`config.mk`:
```
export PLATFORM = ihp-sg13g2
export DESIGN_NAME = fb_write_arbiter
export DESIGN_NICKNAME = d
export VERILOG_FILES = /design/src/rtl/fb_write_arbiter_pkg.sv /design/src/rtl/fb_write_arbiter_rr_pick.sv /design/src/rtl/fb_write_arbiter.sv
export SDC_FILE = /design/constraint.sdc
export NUM_CORES = 1
export LEC_CHECK = 0
export ABC_AREA = 1
export BUFFER_PORTS_ARGS = -buffer_cell sg13g2_buf_4
export CAP_MARGIN = 25
export CORE_ASPECT_RATIO = 0.5
export CORE_UTILIZATION = 42
export DETAILED_ROUTE_END_ITERATION = 10
export PLACE_DENSITY = 0.88
export SYNTH_ARGS = -nofsm -noshare
export SYNTH_HDL_FRONTEND = slang
export SYNTH_SLANG_ARGS = --single-unit
```
`constraint.sdc`:
```
create_clock -name clk -period 1.8 [get_ports clk]
set_clock_uncertainty 0.15 [all_clocks]
set_input_delay 0 -clock clk [delete_from_list [all_inputs] [get_ports clk]]
set_output_delay 0 -clock clk [all_outputs]
set_load 0.005 [all_outputs]
```
`src/rtl/fb_write_arbiter_pkg.sv`:
```
// Shared definitions for the frame-buffer bypass write arbiter.
package fb_write_arbiter_pkg;

  localparam int unsigned IDX_W  = 3;
  localparam int unsigned ADDR_W = 32;
  localparam int unsigned DATA_W = 32;
  localparam int unsigned WE_W   = 4;

  // Requester index assignments on the shared bypass port
  localparam logic [IDX_W-1:0] REQ_CPU  = 3'd0;
  localparam logic [IDX_W-1:0] REQ_LINE = 3'd1;
  localparam logic [IDX_W-1:0] REQ_FILL = 3'd2;

  typedef enum logic {
    FBA_IDLE = 1'b0,
    FBA_LOCK = 1'b1
  } fba_state_e;

  typedef struct packed {
    logic [ADDR_W-1:0] addr;
    logic [DATA_W-1:0] din;
    logic [WE_W-1:0]   we;
  } fb_beat_t;

endpackage

```
`src/rtl/fb_write_arbiter_rr_pick.sv`:
```
// Round-robin pick: first asserted request at or after ptr, wrapping modulo N_REQ.
module fb_write_arbiter_rr_pick
  import fb_write_arbiter_pkg::*;
#(
  parameter int unsigned N_REQ = 3
) (
  input  logic [N_REQ-1:0] req,
  input  logic [IDX_W-1:0] ptr,
  output logic [IDX_W-1:0] idx,
  output logic             any
);

  logic [7:0]     req_ext;
  logic [IDX_W:0] pos;

  assign req_ext = 8'(req);

  // Rotate-and-priority-encode starting from ptr
  always_comb begin
    idx = ptr;
    any = 1'b0;
    pos = '0;
    for (int unsigned i = 0; i < N_REQ; i++) begin
      pos = {1'b0, ptr} + (IDX_W+1)'(i);
      if (pos >= (IDX_W+1)'(N_REQ)) pos = pos - (IDX_W+1)'(N_REQ);
      if (!any && req_ext[pos[IDX_W-1:0]]) begin
        idx = pos[IDX_W-1:0];
        any = 1'b1;
      end
    end
  end

endmodule

```
`src/rtl/fb_write_arbiter.sv`:
```
// Round-robin, burst-locking arbiter for the frame-buffer bypass write port.
module fb_write_arbiter
  import fb_write_arbiter_pkg::*;
#(
  parameter int unsigned N_REQ     = 3,
  parameter int unsigned MAX_BURST = 16,
  parameter int unsigned TIMEOUT   = 8,
  parameter bit          CPU_PRIO  = 1'b1
) (
  input  logic                    clk,
  input  logic                    rst,
  input  logic                    stall,
  input  logic [N_REQ-1:0]        req_valid,
  input  logic [N_REQ-1:0]        req_last,
  input  logic [N_REQ*ADDR_W-1:0] req_addr,
  input  logic [N_REQ*DATA_W-1:0] req_din,
  input  logic [N_REQ*WE_W-1:0]   req_we,
  output logic [N_REQ-1:0]        req_ready,
  output logic                    fb_valid,
  input  logic                    fb_ready,
  output logic [ADDR_W-1:0]       fb_addr,
  output logic [DATA_W-1:0]       fb_din,
  output logic [WE_W-1:0]         fb_we,
  output logic [IDX_W-1:0]        grant_id,
  output logic                    busy
);

  localparam int unsigned BEAT_W = (MAX_BURST > 1) ? $clog2(MAX_BURST) : 1;
  localparam int unsigned IDLE_W = $clog2(TIMEOUT + 1);

  fba_state_e        state_q, state_d;
  logic [IDX_W-1:0]  rr_ptr_q, rr_ptr_d;
  logic [BEAT_W-1:0] beat_cnt_q, beat_cnt_d;
  logic [IDLE_W-1:0] idle_cnt_q, idle_cnt_d;
  logic [IDX_W-1:0]  grant_id_d;

  logic [IDX_W-1:0]  rr_idx;
  logic              rr_any;
  logic [IDX_W-1:0]  grant;
  logic [IDX_W-1:0]  next_ptr;
  logic              grant_valid;
  logic              out_free;
  logic              accept;
  fb_beat_t          sel_beat;
  logic              sel_valid;
  logic              sel_last;
  fb_beat_t          fb_q;
  logic              addr_unused;

  fb_write_arbiter_rr_pick #(.N_REQ(N_REQ)) u_rr_pick (
    .req (req_valid),
    .ptr (rr_ptr_q),
    .idx (rr_idx),
    .any (rr_any)
  );

  // CPU only jumps the queue when no burst holds the port
  assign grant = (state_q == FBA_LOCK)          ? grant_id :
                 (CPU_PRIO && req_valid[0])     ? REQ_CPU  : rr_idx;

  assign next_ptr = (grant == IDX_W'(N_REQ - 1)) ? '0 : grant + IDX_W'(1);

  // Route the granted requester's beat
  always_comb begin
    sel_beat  = '0;
    sel_valid = 1'b0;
    sel_last  = 1'b0;
    for (int unsigned i = 0; i < N_REQ; i++) begin
      if (grant == IDX_W'(i)) begin
        sel_beat.addr = req_addr[ADDR_W*i +: ADDR_W];
        sel_beat.din  = req_din[DATA_W*i +: DATA_W];
        sel_beat.we   = req_we[WE_W*i +: WE_W];
        sel_valid     = req_valid[i];
        sel_last      = req_last[i];
      end
    end
  end

  assign grant_valid = (state_q == FBA_IDLE) ? rr_any : sel_valid;
  assign out_free    = ~fb_valid | fb_ready;
  assign accept      = out_free & ~stall & grant_valid;

  // Word-aligned, 28-bit frame-buffer address space: top nibble and byte offset are dropped
  assign addr_unused = ^{sel_beat.addr[ADDR_W-1:28], sel_beat.addr[1:0]};

  // One-hot ready to the owner; held low while reset is asserted
  always_comb begin
    req_ready = '0;
    for (int unsigned i = 0; i < N_REQ; i++) begin
      req_ready[i] = rst & accept & (grant == IDX_W'(i));
    end
  end

  // Next-state, pointer and burst counters
  always_comb begin
    state_d    = state_q;
    rr_ptr_d   = rr_ptr_q;
    beat_cnt_d = beat_cnt_q;
    idle_cnt_d = idle_cnt_q;
    grant_id_d = grant_id;
    case (state_q)
      FBA_IDLE: begin
        if (accept) begin
          if (sel_last) begin
            rr_ptr_d = next_ptr;
          end else begin
            state_d    = FBA_LOCK;
            grant_id_d = grant;
            beat_cnt_d = BEAT_W'(1);
            idle_cnt_d = '0;
          end
        end
      end
      FBA_LOCK: begin
        if (accept) begin
          idle_cnt_d = '0;
          if (sel_last || beat_cnt_q == BEAT_W'(MAX_BURST - 1)) begin
            state_d    = FBA_IDLE;
            rr_ptr_d   = next_ptr;
            beat_cnt_d = '0;
          end else begin
            beat_cnt_d = beat_cnt_q + BEAT_W'(1);
          end
        end else if (!sel_valid && !stall) begin
          if (idle_cnt_q == IDLE_W'(TIMEOUT - 1)) begin
            state_d    = FBA_IDLE;
            rr_ptr_d   = next_ptr;
            beat_cnt_d = '0;
            idle_cnt_d = '0;
          end else begin
            idle_cnt_d = idle_cnt_q + IDLE_W'(1);
          end
        end
      end
      default: state_d = FBA_IDLE;
    endcase
  end

  // Arbitration state registers
  always_ff @(posedge clk or negedge rst) begin
    if (!rst) begin
      state_q    <= FBA_IDLE;
      rr_ptr_q   <= '0;
      beat_cnt_q <= '0;
      idle_cnt_q <= '0;
      grant_id   <= '0;
    end else begin
      state_q    <= state_d;
      rr_ptr_q   <= rr_ptr_d;
      beat_cnt_q <= beat_cnt_d;
      idle_cnt_q <= idle_cnt_d;
      grant_id   <= grant_id_d;
    end
  end

  // Output stage: load on accept, drop valid once the memory side takes the beat
  always_ff @(posedge clk or negedge rst) begin
    if (!rst) begin
      fb_valid <= 1'b0;
      fb_q     <= '0;
    end else if (accept) begin
      fb_valid   <= 1'b1;
      fb_q.addr  <= {4'b0, sel_beat.addr[27:2], 2'b0};
      fb_q.din   <= sel_beat.din;
      fb_q.we    <= sel_beat.we;
    end else if (fb_ready) begin
      fb_valid   <= 1'b0;
      fb_q.we    <= '0;
    end
  end

  assign fb_addr = fb_q.addr;
  assign fb_din  = fb_q.din;
  assign fb_we   = fb_q.we;
  assign busy    = (state_q == FBA_LOCK);

endmodule
```
==> PnR_summary.wiki, run 1 <==
{| class="wikitable"
! Metric !! Value
|-
| CTS tree || built
|-
| Clock share of power || 0.139
|-
| Die area || about 32,000 sq um
|-
| First-pass GRT wire length || roughly 62,000 um
|-
| Count of endpoints failing setup in the final report || 81
|-
| Mapped Area || around 8400 sq um
|-
| Leakage Power || 402 nW
|-
| Starting DRT DRC Count || about 1,600
|-
| Cell-internal power || approximately 9 mW
|-
| Gpl congestion || ~0.57
|-
| I/O pin count || 290
|-
| Hold Path Class || in -> reg
|-
| IO Port Bufs || 265
|-
| Antenna diode instance count || 0
|-
| Cell variety after synth || 31
|-
| Total global routing overflow || 0
|-
| Routed via count divided by cell count || about 7.2
|-
| Worst path required time || between 1.5 and 2 ns
|-
| Final core area utilization || 0.911
|-
| Cell types occupying the most area after synthesis || dfrbpq_1 45%, a221oi_1 10%, nand2_1 10%, o21ai_1 7.5%, nor2b_1 6.9%
|-
| Fraction of the yosys area taken by sequential cells || 0.454
|-
| Via count of the first global-routing pass || roughly 7,400
|-
| Initial core utilization || 0.429
|-
| Number of buffers created by CTS || 17
|-
| Total number of vias || 8,407
|-
| Final hold viol count || 0
|-
| Slew at the pin closest to its max-slew limit || 0.346 ns
|-
| Count of nets after finishing || between 1,000 and 1,500
|-
| Post-synthesis to final-layout area growth || 112%
|-
| Number of cells on the worst hold path || 7
|-
| Commonest non-fill, non-tap cell in the layout || buf_4
|-
| Depth of the worst register-to-register path || 20
|-
| Detailed placement HPWL || about 23,000 um
|-
| Metal3 wirelength from detailed routing || approximately 16,000 um
|-
| Number of cells produced by synthesis || approximately 560
|-
| Metal4 Routed Length || approximately 11,000 um
|-
| Setup repair after global routing missed its margin || yes
|-
| Area share of the largest cell type after synthesis || 0.454
|-
| Core Footprint || a little under 20,000 sq um
|-
| Die height || around 140 um
|-
| Critical path's top delay family || simple AND/OR/NAND/NOR gates
|-
| Crit path max-delay cell type || dfrbpq_2
|-
| DRC || 0
|-
| Min Clock Period, post-route || between 2 and 3 ns
|-
| CTS root buffer || buf_8
|-
| Period utilization || 1.47
|-
| Worst-case setup slack after placement || -0.400 ns
|-
| Number of max-fanout violations in the final report || 1
|-
| Critical path fanouts, max || 8
|-
| Overall routed net length || 50,500 um
|-
| Routed len/inst || 43.4 um
|-
| CTS clock-pin slew for the worst setup and hold paths || roughly 0.03 ns
|-
| Maximum number of pins on one net before global-route repair || 17
|-
| Violations in the final reports || max-fanout violations, negative setup slack
|-
| Library cell occupying the most area in the post-synthesis netlist || dfrbpq_1
|-
| Ordered list of cells on the worst path || xnor2_1 -> buf_2 -> a21oi_2 -> nor2b_2 -> nand3_1 -> nor2b_1 -> nor2_2 -> nand2_2 -> nand2_2 -> nand4_1 -> buf_2 -> nand2_2 -> nor2b_2 -> nand2_2 -> nand2_2 -> buf_2 -> buf_4 -> buf_4 -> nand2_1 -> o21ai_1
|-
| Syn Area/Cell || 15.1 sq um
|-
| Arr. time, crit path || around 2.6 ns
|-
| Max-cap violations || 0
|-
| Metal2 routed wirelength after detailed routing || approximately 23,000 um
|-
| Critical path start-end classification || reg -> reg
|-
| Post-route antenna net violation count || 0
|-
| Fin worst setup slack || -0.839 ns
|-
| Count of clock tree sinks || approximately 80
|-
| Dominant cell type by count on the critical path || nand2_2
|-
| Share of layout cells above drive strength 1 || 0.381
|-
| DIE WIDTH || roughly 240 um
|-
| Number of detailed-route iterations in the first pass || 7
|-
| Maximum clock insertion buffer count || 2
|-
| Combined global-route utilization of all metal layers || 0.178
|-
| P_sw || 5.69 mW
|-
| Source-to-sink clock delay at the later pin of the worst-skew pair || 0.30 ns
|-
| Most used cells in the layout excluding fill and tap cells || 282 x buf_4, 189 x dlygate4sd3_1, 94 x nand2_1, 94 x buf_1, 75 x dfrbpq_1
|-
| Path length in cells of the critical path || 20
|-
| Number of antenna violations at the first check in global routing || 0
|-
| Fmax achieved || 0.379 GHz
|-
| H-tree levels || 4
|-
| Combinational fraction of design power || 0.592
|-
| Well-tap cell count || 0
|-
| Worst-case headroom to the max-slew limit || 0.862
|-
| Area of all placed cells without fillers || about 18,000 sq um
|-
| Worst path buffer plus inverter count || 5
|-
| Instance area at placement || between 10,000 and 15,000 sq um
|-
| Count of state elements after synthesis || between 70 and 80
|-
| Row Count || 26
|-
| Result of the run || complete, but fails checks
|-
| Worst path max stage delay || 0.21 ns
|-
| Cell area power density || just over 800 nW/um^2
|-
| Sort of element at the start of the critical path || flip-flop
|-
| Number of pins with negative max-slew slack in the final report || 0
|-
| Portion of total power attributed to sequential cells || 0.269
|-
| Net switching fraction of the power || 0.391
|-
| Yosys Warn Count || 1
|-
| VDD IR-drop max || between 15 and 20 mV
|-
| Category of the worst setup path capture point || flip-flop
|}
-- through the flow --
step	hold WS, ns	cells	power, mW	setup TNS (ns)
2_1_floorplan	-0.0829	562	6.81	-9.48
3_3_place_gp	0.0669	917	9.50	-22.97
3_5_place_dp	0.0667	917	9.67	-28.25
4_1_cts	0.00679	1138	12.2	-28.28
5_1_grt	0.103	1164	14.9	-65.93
6_report	0.0801	1164	14.5	-55.76
-- cell type report --
cell class | instances | area (sq um)
Multi-Input combinational cell | 407 | 4070
Fill cell | 331 | 1750
Clock buffer | 17 | 749
Timing Repair Buffer | 628 | 9010
Clock inverter | 2 | 10.9
Inverter | 26 | 167
Sequential cell | 78 | 3830
Tie cell | 6 | 43.5
-- power by group through the flow --
stage	clock network, mW	logic, mW	registers [mW]
6_report	2.02	8.60	3.92
3_5_place_dp	0	5.88	3.79
5_1_grt	2.07	8.93	3.94
2_1_floorplan	0	3.11	3.70
4_1_cts	1.91	6.51	3.79
3_3_place_gp	0	5.74	3.76
-- cell usage after synthesis --
master and n:
nand2_2 18, buf_1 24, a21oi_2 1, nand3_1 21
o21ai_1 70, inv_1 21, nor2_1 18, nor2b_1 64
inv_2 5, xnor2_1 4, nor3_2 1, dfrbpq_1 78
a221oi_1 59, nand3b_1 1, a21oi_1 5, nor2b_2 5
nor2_2 6, and3_1 1, tielo 1, mux2_1 1
buf_4 11, buf_8 7, nor4_2 1, xor2_1 1
buf_2 3, nand2b_1 1, a22oi_1 2, nand2_1 118
a21o_1 1, nand4_1 7, or2_1 1
-- worst register-to-register path, stage delays in order, from the launching register on --
cell      delay [ns]
dfrbpq_2        0.21
xnor2_1         0.16
buf_2           0.12
a21oi_2         0.06
nor2b_2         0.17
nand3_1         0.11
nor2b_1         0.12
nor2_2          0.08
nand2_2         0.06
nand2_2         0.09
nand4_1         0.07
buf_2           0.11
nand2_2         0.05
nor2b_2         0.08
nand2_2         0.06
nand2_2         0.08
buf_2           0.17
buf_4           0.17
buf_4           0.13
nand2_1         0.09
o21ai_1         0.12
-- cells by family (layout without fill, tap and decap cells) --
kind of cell,Yosys count,count (layout),share of synthesized area
AND/OR/NAND/NOR,263,263,0.266
AO/OA/AOI/OAI,138,138,0.188
flip-flops,78,78,0.454
buffers and inverters,71,673,0.0804
XOR/XNOR,5,5,0.00862
other,1,6,0.000862
multiplexers,1,1,0.00215
-- path summary, 6_finish.rpt --
| check | startpoint | slack [ns] | end |
|---|---|---|---|
| min in group asynchronous | rst | 0.20 | fb_din[2] |
| setup reg to reg | rr_ptr_q[0] | -0.84 | fb_din[7] |
| setup / recovery | rr_ptr_q[0] | -0.84 | fb_din[7] |
| max in group asynchronous | rst | 0.61 | grant_id[1] |
| hold reg to reg | idle_cnt_q[3] | 0.14 | idle_cnt_q[3] |
| hold / removal | req_last[0] | 0.08 | beat_cnt_q[3] |
-- routing by layer --
layer   up-vias  global-route usage  part of all wire
Metal2     4028               0.507              0.46
Metal5        -                   0            0.0026
Metal1     3204                   -                 -
Metal3     1147               0.197              0.31
Metal4       28              0.0571              0.22
-- state kept, by name (all words and copies together) (netlist names) --
register,flops
fb_din,32
fb_addr,26
beat_cnt_q,4
fb_we,4
idle_cnt_q,4
grant_id,3
rr_ptr_q,3
busy,1
fb_valid,1
-- what timing repair did --
| item | in CTS | in global routing |
|---|---|---|
| hold buffers | 189 | 0 |
| hold endpoints to repair | 84 | 0 |
| gates resized for setup | 31 | 67 |
| endpoints found under the setup margin | 81 | 81 |
| setup buffers | 13 | 26 |
| pin swaps | 15 | 32 |
(Power assumes the default switching activity.)
==> run 2: changes to the inputs <==
==> constraint.sdc (replaced) <==
create_clock -name clk -period 1.8 [get_ports clk]
set_clock_uncertainty 0.15 [all_clocks]
set_input_delay 0.18 -clock clk [delete_from_list [all_inputs] [get_ports clk]]
set_output_delay 0.18 -clock clk [all_outputs]
set_load 0.005 [all_outputs]
==> PnR_summary.wiki, run 2 (synthesis results as in run 1) <==
{| class="wikitable"
! Metric !! Value
|-
| Ordered list of cells on the worst path || xnor2_1 -> inv_2 -> nand4_1 -> nand2_2 -> nand2_2 -> nand2_2 -> buf_1 -> nor2_2 -> nor2_2 -> nor2_2 -> nor2b_2 -> buf_2 -> buf_8 -> nand2_2 -> nor2b_2 -> buf_2 -> nand2_2 -> nand3_1 -> nor2b_2 -> inv_2 -> nand2_2 -> nand2_2 -> nand2_1 -> o21ai_1
|-
| Starting DRT DRC Count || 951 (-39%)
|-
| Die height || 135 um (unchanged)
|-
| Number of buffers created by CTS || 17 (unchanged)
|-
| Metal4 track demand over resource || 0.0289 (-0.0282)
|-
| Gpl congestion || 0.573 (-0.24%)
|-
| Total number of vias || 7,333 (-13%)
|-
| Combined global-route utilization of all metal layers || 0.145 (-0.0337)
|-
| Overall routed net length || 41,900 um (-17%)
|-
| Number of cells on the worst hold path || 3 (-4)
|-
| Post-synthesis to final-layout area growth || 99.3%
|-
| Cell area power density || 925 nW/um^2 (+14%)
|-
| CTS root buffer || buf_8
|-
| Most used routing layer || Metal2
|-
| Leakage Power || 432 nW (+7.4%)
|-
| Count of endpoints failing setup in the final report || 81 (unchanged)
|-
| Number of flip-flops in the largest register || 32 (unchanged)
|-
| Number of detailed-route iterations in the first pass || 5 (-2)
|-
| Via count of the first global-routing pass || 6,473 (-12%)
|-
| Metal2 global-route usage || 0.411 (-0.0966)
|-
| Category of the worst setup path capture point || flip-flop
|-
| Max-cap violations || 0 (unchanged)
|-
| Setup tns final || -69.72 ns (-13.96 ns)
|-
| Routed via count divided by cell count || 6.93 (-4.0%)
|-
| Row Count || 26 (unchanged)
|-
| Source-to-sink clock delay at the later pin of the worst-skew pair || 0.30 ns (about the same)
|-
| Sort of element at the start of the critical path || flip-flop
|-
| Post-route non-filler standard cell count || 1,058 (-9.1%)
|-
| Violations in the final reports || max-fanout violations, negative setup slack
|-
| Core Footprint || 19,600 sq um (unchanged)
|-
| Setup repair after global routing missed its margin || yes
|-
| Routed len/inst || 39.6 um (-8.6%)
|-
| Maximum clock insertion buffer count || 2 (unchanged)
|-
| DRC || 0 (unchanged)
|-
| Total global routing overflow || 0 (unchanged)
|-
| Min Clock Period, post-route || 2.82 ns (+0.185 ns)
|-
| Worst-case headroom to the max-slew limit || 0.895 (+0.0327)
|-
| Post-route antenna net violation count || 0 (unchanged)
|-
| CTS tree || built
|-
| Dpl cells || 914 (-0.33%)
|-
| H-tree levels || 4 (unchanged)
|-
| Share of layout cells above drive strength 1 || 0.433 (+0.0514)
|-
| Worst hold slack across all endpoints || 0.0110 ns (-0.0691 ns)
|-
| Number of max-fanout violations in the final report || 1 (unchanged)
|-
| Maximum number of pins on one net before global-route repair || 17 (unchanged)
|-
| Period utilization || 1.57 (+0.103)
|-
| Fmax achieved || 0.354 GHz (-6.5%)
|-
| VDD IR-drop max || 20.8 mV (+5.4%)
|-
| Critical path's top delay family || simple AND/OR/NAND/NOR gates
|-
| Fin worst setup slack || -1.02 ns (-0.185 ns)
|-
| Antenna diode instance count || 0 (unchanged)
|-
| Detailed placement HPWL || 23,100 um (+2.2%)
|-
| Initial core utilization || 0.429 (unchanged)
|-
| Worst path max stage delay || 0.22 ns (about the same)
|-
| Metal3 track demand over resource || 0.173 (-0.0235)
|-
| Crit path max-delay cell type || dfrbpq_2
|-
| Number of antenna violations at the first check in global routing || 0 (unchanged)
|-
| Well-tap cell count || 0 (unchanged)
|-
| First-pass GRT wire length || 51,400 um (-17%)
|-
| CTS clock-pin slew for the worst setup and hold paths || 0.03 ns (about the same)
|-
| Critical path start-end classification || reg -> reg
|-
| Path length in cells of the critical path || 24 (+20%)
|-
| Hold Path Class || in -> reg
|-
| Worst path buffer plus inverter count || 6 (+1)
|-
| Dominant cell type by count on the critical path || nand2_2
|-
| Depth of the worst register-to-register path || 24 (+20%)
|-
| Most used cells in the layout excluding fill and tap cells || 275 x buf_4, 106 x buf_1, 89 x nand2_1
|-
| Count of nets after finishing || 1,272 (-7.7%)
|-
| Critical path fanouts, max || 6 (-2)
|-
| DIE WIDTH || 235 um (unchanged)
|-
| Slew at the pin closest to its max-slew limit || 0.264 ns (-0.0820 ns)
|-
| Post-layout power || 15.5 mW (+6.9%)
|-
| Worst path required time || 1.78 ns (about the same)
|-
| IO Port Bufs || 265 (unchanged)
|-
| Die area || 31,800 sq um (unchanged)
|-
| Filler instances || 493 (+49%)
|-
| I/O pin count || 290 (unchanged)
|-
| Arr. time, crit path || 2.80 ns (+0.19 ns)
|-
| Number of pins with negative max-slew slack in the final report || 0 (unchanged)
|-
| Count of clock tree sinks || 78 (unchanged)
|-
| Final core area utilization || 0.855 (-0.0554)
|-
| Commonest non-fill, non-tap cell in the layout || buf_4
|-
| Result of the run || complete, but fails checks
|-
| Final hold viol count || 0 (unchanged)
|}
==> run 2: changes by cell type in the layout (fill, tap and decap cells not counted), moves of 2 or more <==
cell / change
buf_16: +20
nand2_2: +5
buf_1: +12
buf_2: -13
nand2_1: -5
buf_8: +5
nor2b_1: -2
buf_4: -7
nor2_1: -2
nor2_2: +2
nor2b_2: +2
dlygate4sd3_1: -123
==> run 2: routing by layer <==
layer	part of all wire	routed length [um]
Metal2	0.50	20800
Metal3	0.33	14000
Metal4	0.16	6900
Metal5	0.0058	245
==> run 2: area by class of cell <==
type	count	area (sq um)	share of cell area
Timing Repair Buffer	522	7890	0.470
Multi-Input combinational cell	407	4090	0.244
Sequential cell	78	3830	0.228
Clock buffer	17	749	0.0446
Inverter	26	169	0.0101
Tie cell	6	43.5	0.00259
Clock inverter	2	10.9	0.000649
==> run 2: through the flow <==
step	area, sq um	setup WS, ns
6_report	16800	-1.02
4_1_cts	15900	-0.632
3_3_place_gp	13200	-0.267
5_1_grt	16800	-1.10
2_1_floorplan	8500	-0.174
3_5_place_dp	13200	-0.816
==> run 2: worst min-delay path: cells and delay by family <==
kind | cells | cell delay, ns
buffers and inverters | 1 | 0.07
AOI/OAI and AO/OA | 2 | 0.15
==> run 2: where the power goes <==
part	internal (mW)	switching [mW]
clock	1.33	0.637
combinational	5.10	4.58
sequential	3.46	0.421
==> run 2: what timing repair did <==
item | in CTS | in global routing
hold buffers | 57 | 9
cloned | 0 | 0
setup endpoints to repair | 81 | 81
endpoints found under the hold margin | 30 | 7
setup buffers | 44 | 34
resized for setup | 96 | 74
pin swaps | 43 | 43
==> run 2: path summary, 6_finish.rpt <==
| path | endpoint | from | slack, ns |
|---|---|---|---|
| setup reg to reg | idle_cnt_q[0] | rr_ptr_q[0] | -1.02 |
| setup / recovery | idle_cnt_q[0] | rr_ptr_q[0] | -1.02 |
| hold reg to reg | fb_din[0] | fb_din[0] | 0.14 |
| min in group asynchronous | fb_addr[2] | rst | 0.33 |
| max in group asynchronous | fb_addr[21] | rst | 0.55 |
| hold / removal | fb_addr[25] | req_addr[57] | 0.01 |
==> run 3: changes to the inputs <==
--- a/config.mk
+++ b/config.mk
@@ -9,9 +9,9 @@
 export BUFFER_PORTS_ARGS = -buffer_cell sg13g2_buf_4
 export CAP_MARGIN = 25
 export CORE_ASPECT_RATIO = 0.5
-export CORE_UTILIZATION = 42
+export CORE_UTILIZATION = 47
 export DETAILED_ROUTE_END_ITERATION = 10
-export PLACE_DENSITY = 0.88
+export PLACE_DENSITY = 0.93
 export SYNTH_ARGS = -nofsm -noshare
 export SYNTH_HDL_FRONTEND = slang
 export SYNTH_SLANG_ARGS = --single-unit
==> constraint.sdc (replaced) <==
create_clock -name clk -period 2.87 [get_ports clk]
set_clock_uncertainty 0.15 [all_clocks]
set_input_delay 0.287 -clock clk [delete_from_list [all_inputs] [get_ports clk]]
set_output_delay 0.287 -clock clk [all_outputs]
set_load 0.005 [all_outputs]
==> PnR_summary.wiki, run 3 (synthesis results as in run 1) <==
{| class="wikitable"
! Metric !! Value
|-
| Result of the run || complete, but fails checks
|-
| Violations in the final reports || max-fanout violations
|-
| Leakage Power || 378 nW (-12%)
|-
| Count of endpoints failing setup in the final report || 0 (-100%)
|-
| Worst-case headroom to the max-slew limit || 0.857 (-0.0377)
|-
| Portion of total power attributed to sequential cells || 0.348 (+0.098)
|-
| Total of hold buffers inserted after clock tree synthesis || 0 (-100%)
|-
| Worst reg2reg setup slack || 0.17 ns (+1.19 ns)
|-
| Category of the worst setup path capture point || output pin
|-
| Via count of the first global-routing pass || 5,201 (-20%)
|-
| Period utilization || 0.962
|-
| Number of buffers created by CTS || 17 (unchanged)
|-
| Worst hold slack across all endpoints || 0.101 ns (+0.0902 ns)
|-
| Combined global-route utilization of all metal layers || 0.116 (-0.0284)
|-
| Post-route antenna net violation count || 0 (unchanged)
|-
| Combinational fraction of design power || 0.479 (-0.144)
|-
| Core Footprint || 17,100 sq um (-13%)
|-
| Total global routing overflow || 0 (unchanged)
|-
| Post-layout power || 6.80 mW (-56%)
|-
| Net switching fraction of the power || 0.350 (-0.0129)
|-
| CTS clock-pin slew for the worst setup and hold paths || 0.03 ns (about the same)
|-
| Initial core utilization || 0.492 (+0.0630)
|-
| Source-to-sink clock delay at the later pin of the worst-skew pair || 0.29 ns (about the same)
|-
| Worst flop-to-flop path startpoint || rr_ptr_q[2]
|-
| DIE WIDTH || 224 um (-4.7%)
|-
| Maximum clock insertion buffer count || 2 (unchanged)
|-
| Fmax achieved || approximately 0.36 GHz
|-
| Worst path required time || 2.43 ns (+0.65 ns)
|-
| Commonest non-fill, non-tap cell in the layout || buf_4
|-
| Most used cells in the layout excluding fill and tap cells || 266 x buf_4, 115 x nand2_1, 81 x buf_1
|-
| Critical path start-end classification || reg -> out
|-
| Post-route non-filler standard cell count || 890 (-16%)
|-
| Instance area at placement || 12,300 sq um (-6.7%)
|-
| Count of clock tree sinks || 78 (unchanged)
|-
| Critical path fanouts, max || 6 (unchanged)
|-
| Count of nets after finishing || 1,104 (-13%)
|-
| Routed len/inst || 29.8 um (-25%)
|-
| Gpl congestion || 0.589 (+2.8%)
|-
| Starting DRT DRC Count || 529 (-44%)
|-
| Area of all placed cells without fillers || 13,200 sq um (-21%)
|-
| Slew at the pin closest to its max-slew limit || 0.358 ns (+0.0945 ns)
|-
| VDD IR-drop max || 8.70 mV (-58%)
|-
| Fin worst setup slack || 0.110 ns (+1.13 ns)
|-
| Final hold viol count || 0 (unchanged)
|-
| Number of detailed-route iterations in the first pass || 4 (-1)
|-
| Max-cap violations || 0 (unchanged)
|-
| Origin of the worst min-delay path || req_addr[46]
|-
| Number of antenna violations at the first check in global routing || 0 (unchanged)
|-
| Number of pins with negative max-slew slack in the final report || 0 (unchanged)
|-
| Critical path launch point || rr_ptr_q[2]
|-
| IO Port Bufs || 265 (unchanged)
|-
| Setup tns final || 0 ns (+69.72 ns)
|-
| Number of cells on the worst hold path || 3 (unchanged)
|-
| Number of max-fanout violations in the final report || 1 (unchanged)
|-
| Die height || 130 um (-4.1%)
|-
| Maximum number of pins on one net before global-route repair || 17 (unchanged)
|-
| Number of flip-flops in the largest register || 32 (unchanged)
|-
| Routed via count divided by cell count || 6.01 (-13%)
|-
| Row Count || 24 (-7.7%)
|-
| I/O pin count || 290 (unchanged)
|-
| Min Clock Period, post-route || roughly 2.8 ns
|-
| Clock share of power || 0.173 (+0.046)
|-
| Sort of element at the start of the critical path || flip-flop
|-
| DRC || 0 (unchanged)
|-
| Dpl cells || 854 (-6.6%)
|-
| Arr. time, crit path || 2.32 ns (-0.48 ns)
|-
| CTS root buffer || buf_8
|-
| Share of layout cells above drive strength 1 || 0.376 (-0.0565)
|-
| Cell area power density || 513 nW/um^2 (-45%)
|-
| Overall routed net length || 26,500 um (-37%)
|-
| Antenna diode instance count || 0 (unchanged)
|-
| Total number of vias || 5,350 (-27%)
|-
| Well-tap cell count || 0 (unchanged)
|-
| Final core area utilization || 0.774 (-0.0811)
|-
| Cell-internal power || 4.42 mW (-55%)
|-
| Post-synthesis to final-layout area growth || 57.3%
|-
| Die area || 29,100 sq um (-8.5%)
|-
| First-pass GRT wire length || 39,000 um (-24%)
|-
| Worst-case setup slack after placement || 0.140 ns (+0.956 ns)
|-
| Hold Path Class || in -> reg
|-
| H-tree levels || 4 (unchanged)
|-
| Detailed placement HPWL || 22,100 um (-4.1%)
|-
| P_sw || 2.38 mW (-58%)
|-
| Depth of the worst register-to-register path || 26 (+8.3%)
|-
| CTS tree || built
|}
## run 3: final timing paths
| path | endpoint |
|---|---|
| max in group asynchronous | fb_addr[12] |
| min reg2reg | fb_din[18] |
| max reg2reg | fb_din[22] |
| min | fb_addr[14] |
| max | req_ready[2] |
| min in group asynchronous | fb_din[27] |
## run 3: timing repair
| action | 4_1_cts | 5_1_grt |
|---|---|---|
| endpoints found under the hold margin | 0 | 0 |
| pin swaps | 0 | 4 |
| gates resized for setup | 1 | 12 |
| setup buffers | 3 | 14 |
| setup endpoints to repair | 2 | 54 |
## run 3: layer usage
layer | vias up | GRT usage | wire length (um)
Metal5 | - | 0 | 28
Metal4 | 4 | 0.000451 | 1430
Metal3 | 226 | 0.148 | 9030
Metal2 | 2478 | 0.339 | 16000
Metal1 | 2642 | - | -
## run 3: power by group through the flow
stage | clock network (mW) | logic (mW) | registers, mW
2_1_floorplan | 0 | 1.92 | 2.32
3_3_place_gp | 0 | 2.98 | 2.36
3_5_place_dp | 0 | 3.09 | 2.38
4_1_cts | 1.20 | 3.13 | 2.37
5_1_grt | 1.24 | 3.57 | 2.40
6_report | 1.18 | 3.26 | 2.36
## run 3: worst max-delay path: stages (launching register included)
cell and delay [ns]:
dfrbpq_2 0.21, buf_2 0.10, nor2_2 0.04, inv_2 0.05, nand2_2 0.07, nand2_1 0.08
nand3_1 0.09, nand2_1 0.06, nand2_2 0.09, inv_1 0.06, nand2_2 0.06, nand2_1 0.07
nand2_2 0.07, nand2_2 0.05, nand2_2 0.09, nor2_2 0.11, nand3_1 0.12, nand2_1 0.08
nor2b_2 0.07, nand2_2 0.04, nand2_2 0.12, buf_8 0.13, nor3_2 0.07, buf_4 0.12
## run 3: layout make-up
| class | instances | area, sq um |
|---|---|---|
| Timing Repair Buffer | 354 | 4530 |
| Multi-Input combinational cell | 407 | 3940 |
| Inverter | 26 | 154 |
| Clock inverter | 2 | 10.9 |
| Clock buffer | 17 | 749 |
| Sequential cell | 78 | 3830 |
| Tie cell | 6 | 43.5 |
| Fill cell | 719 | 3870 |
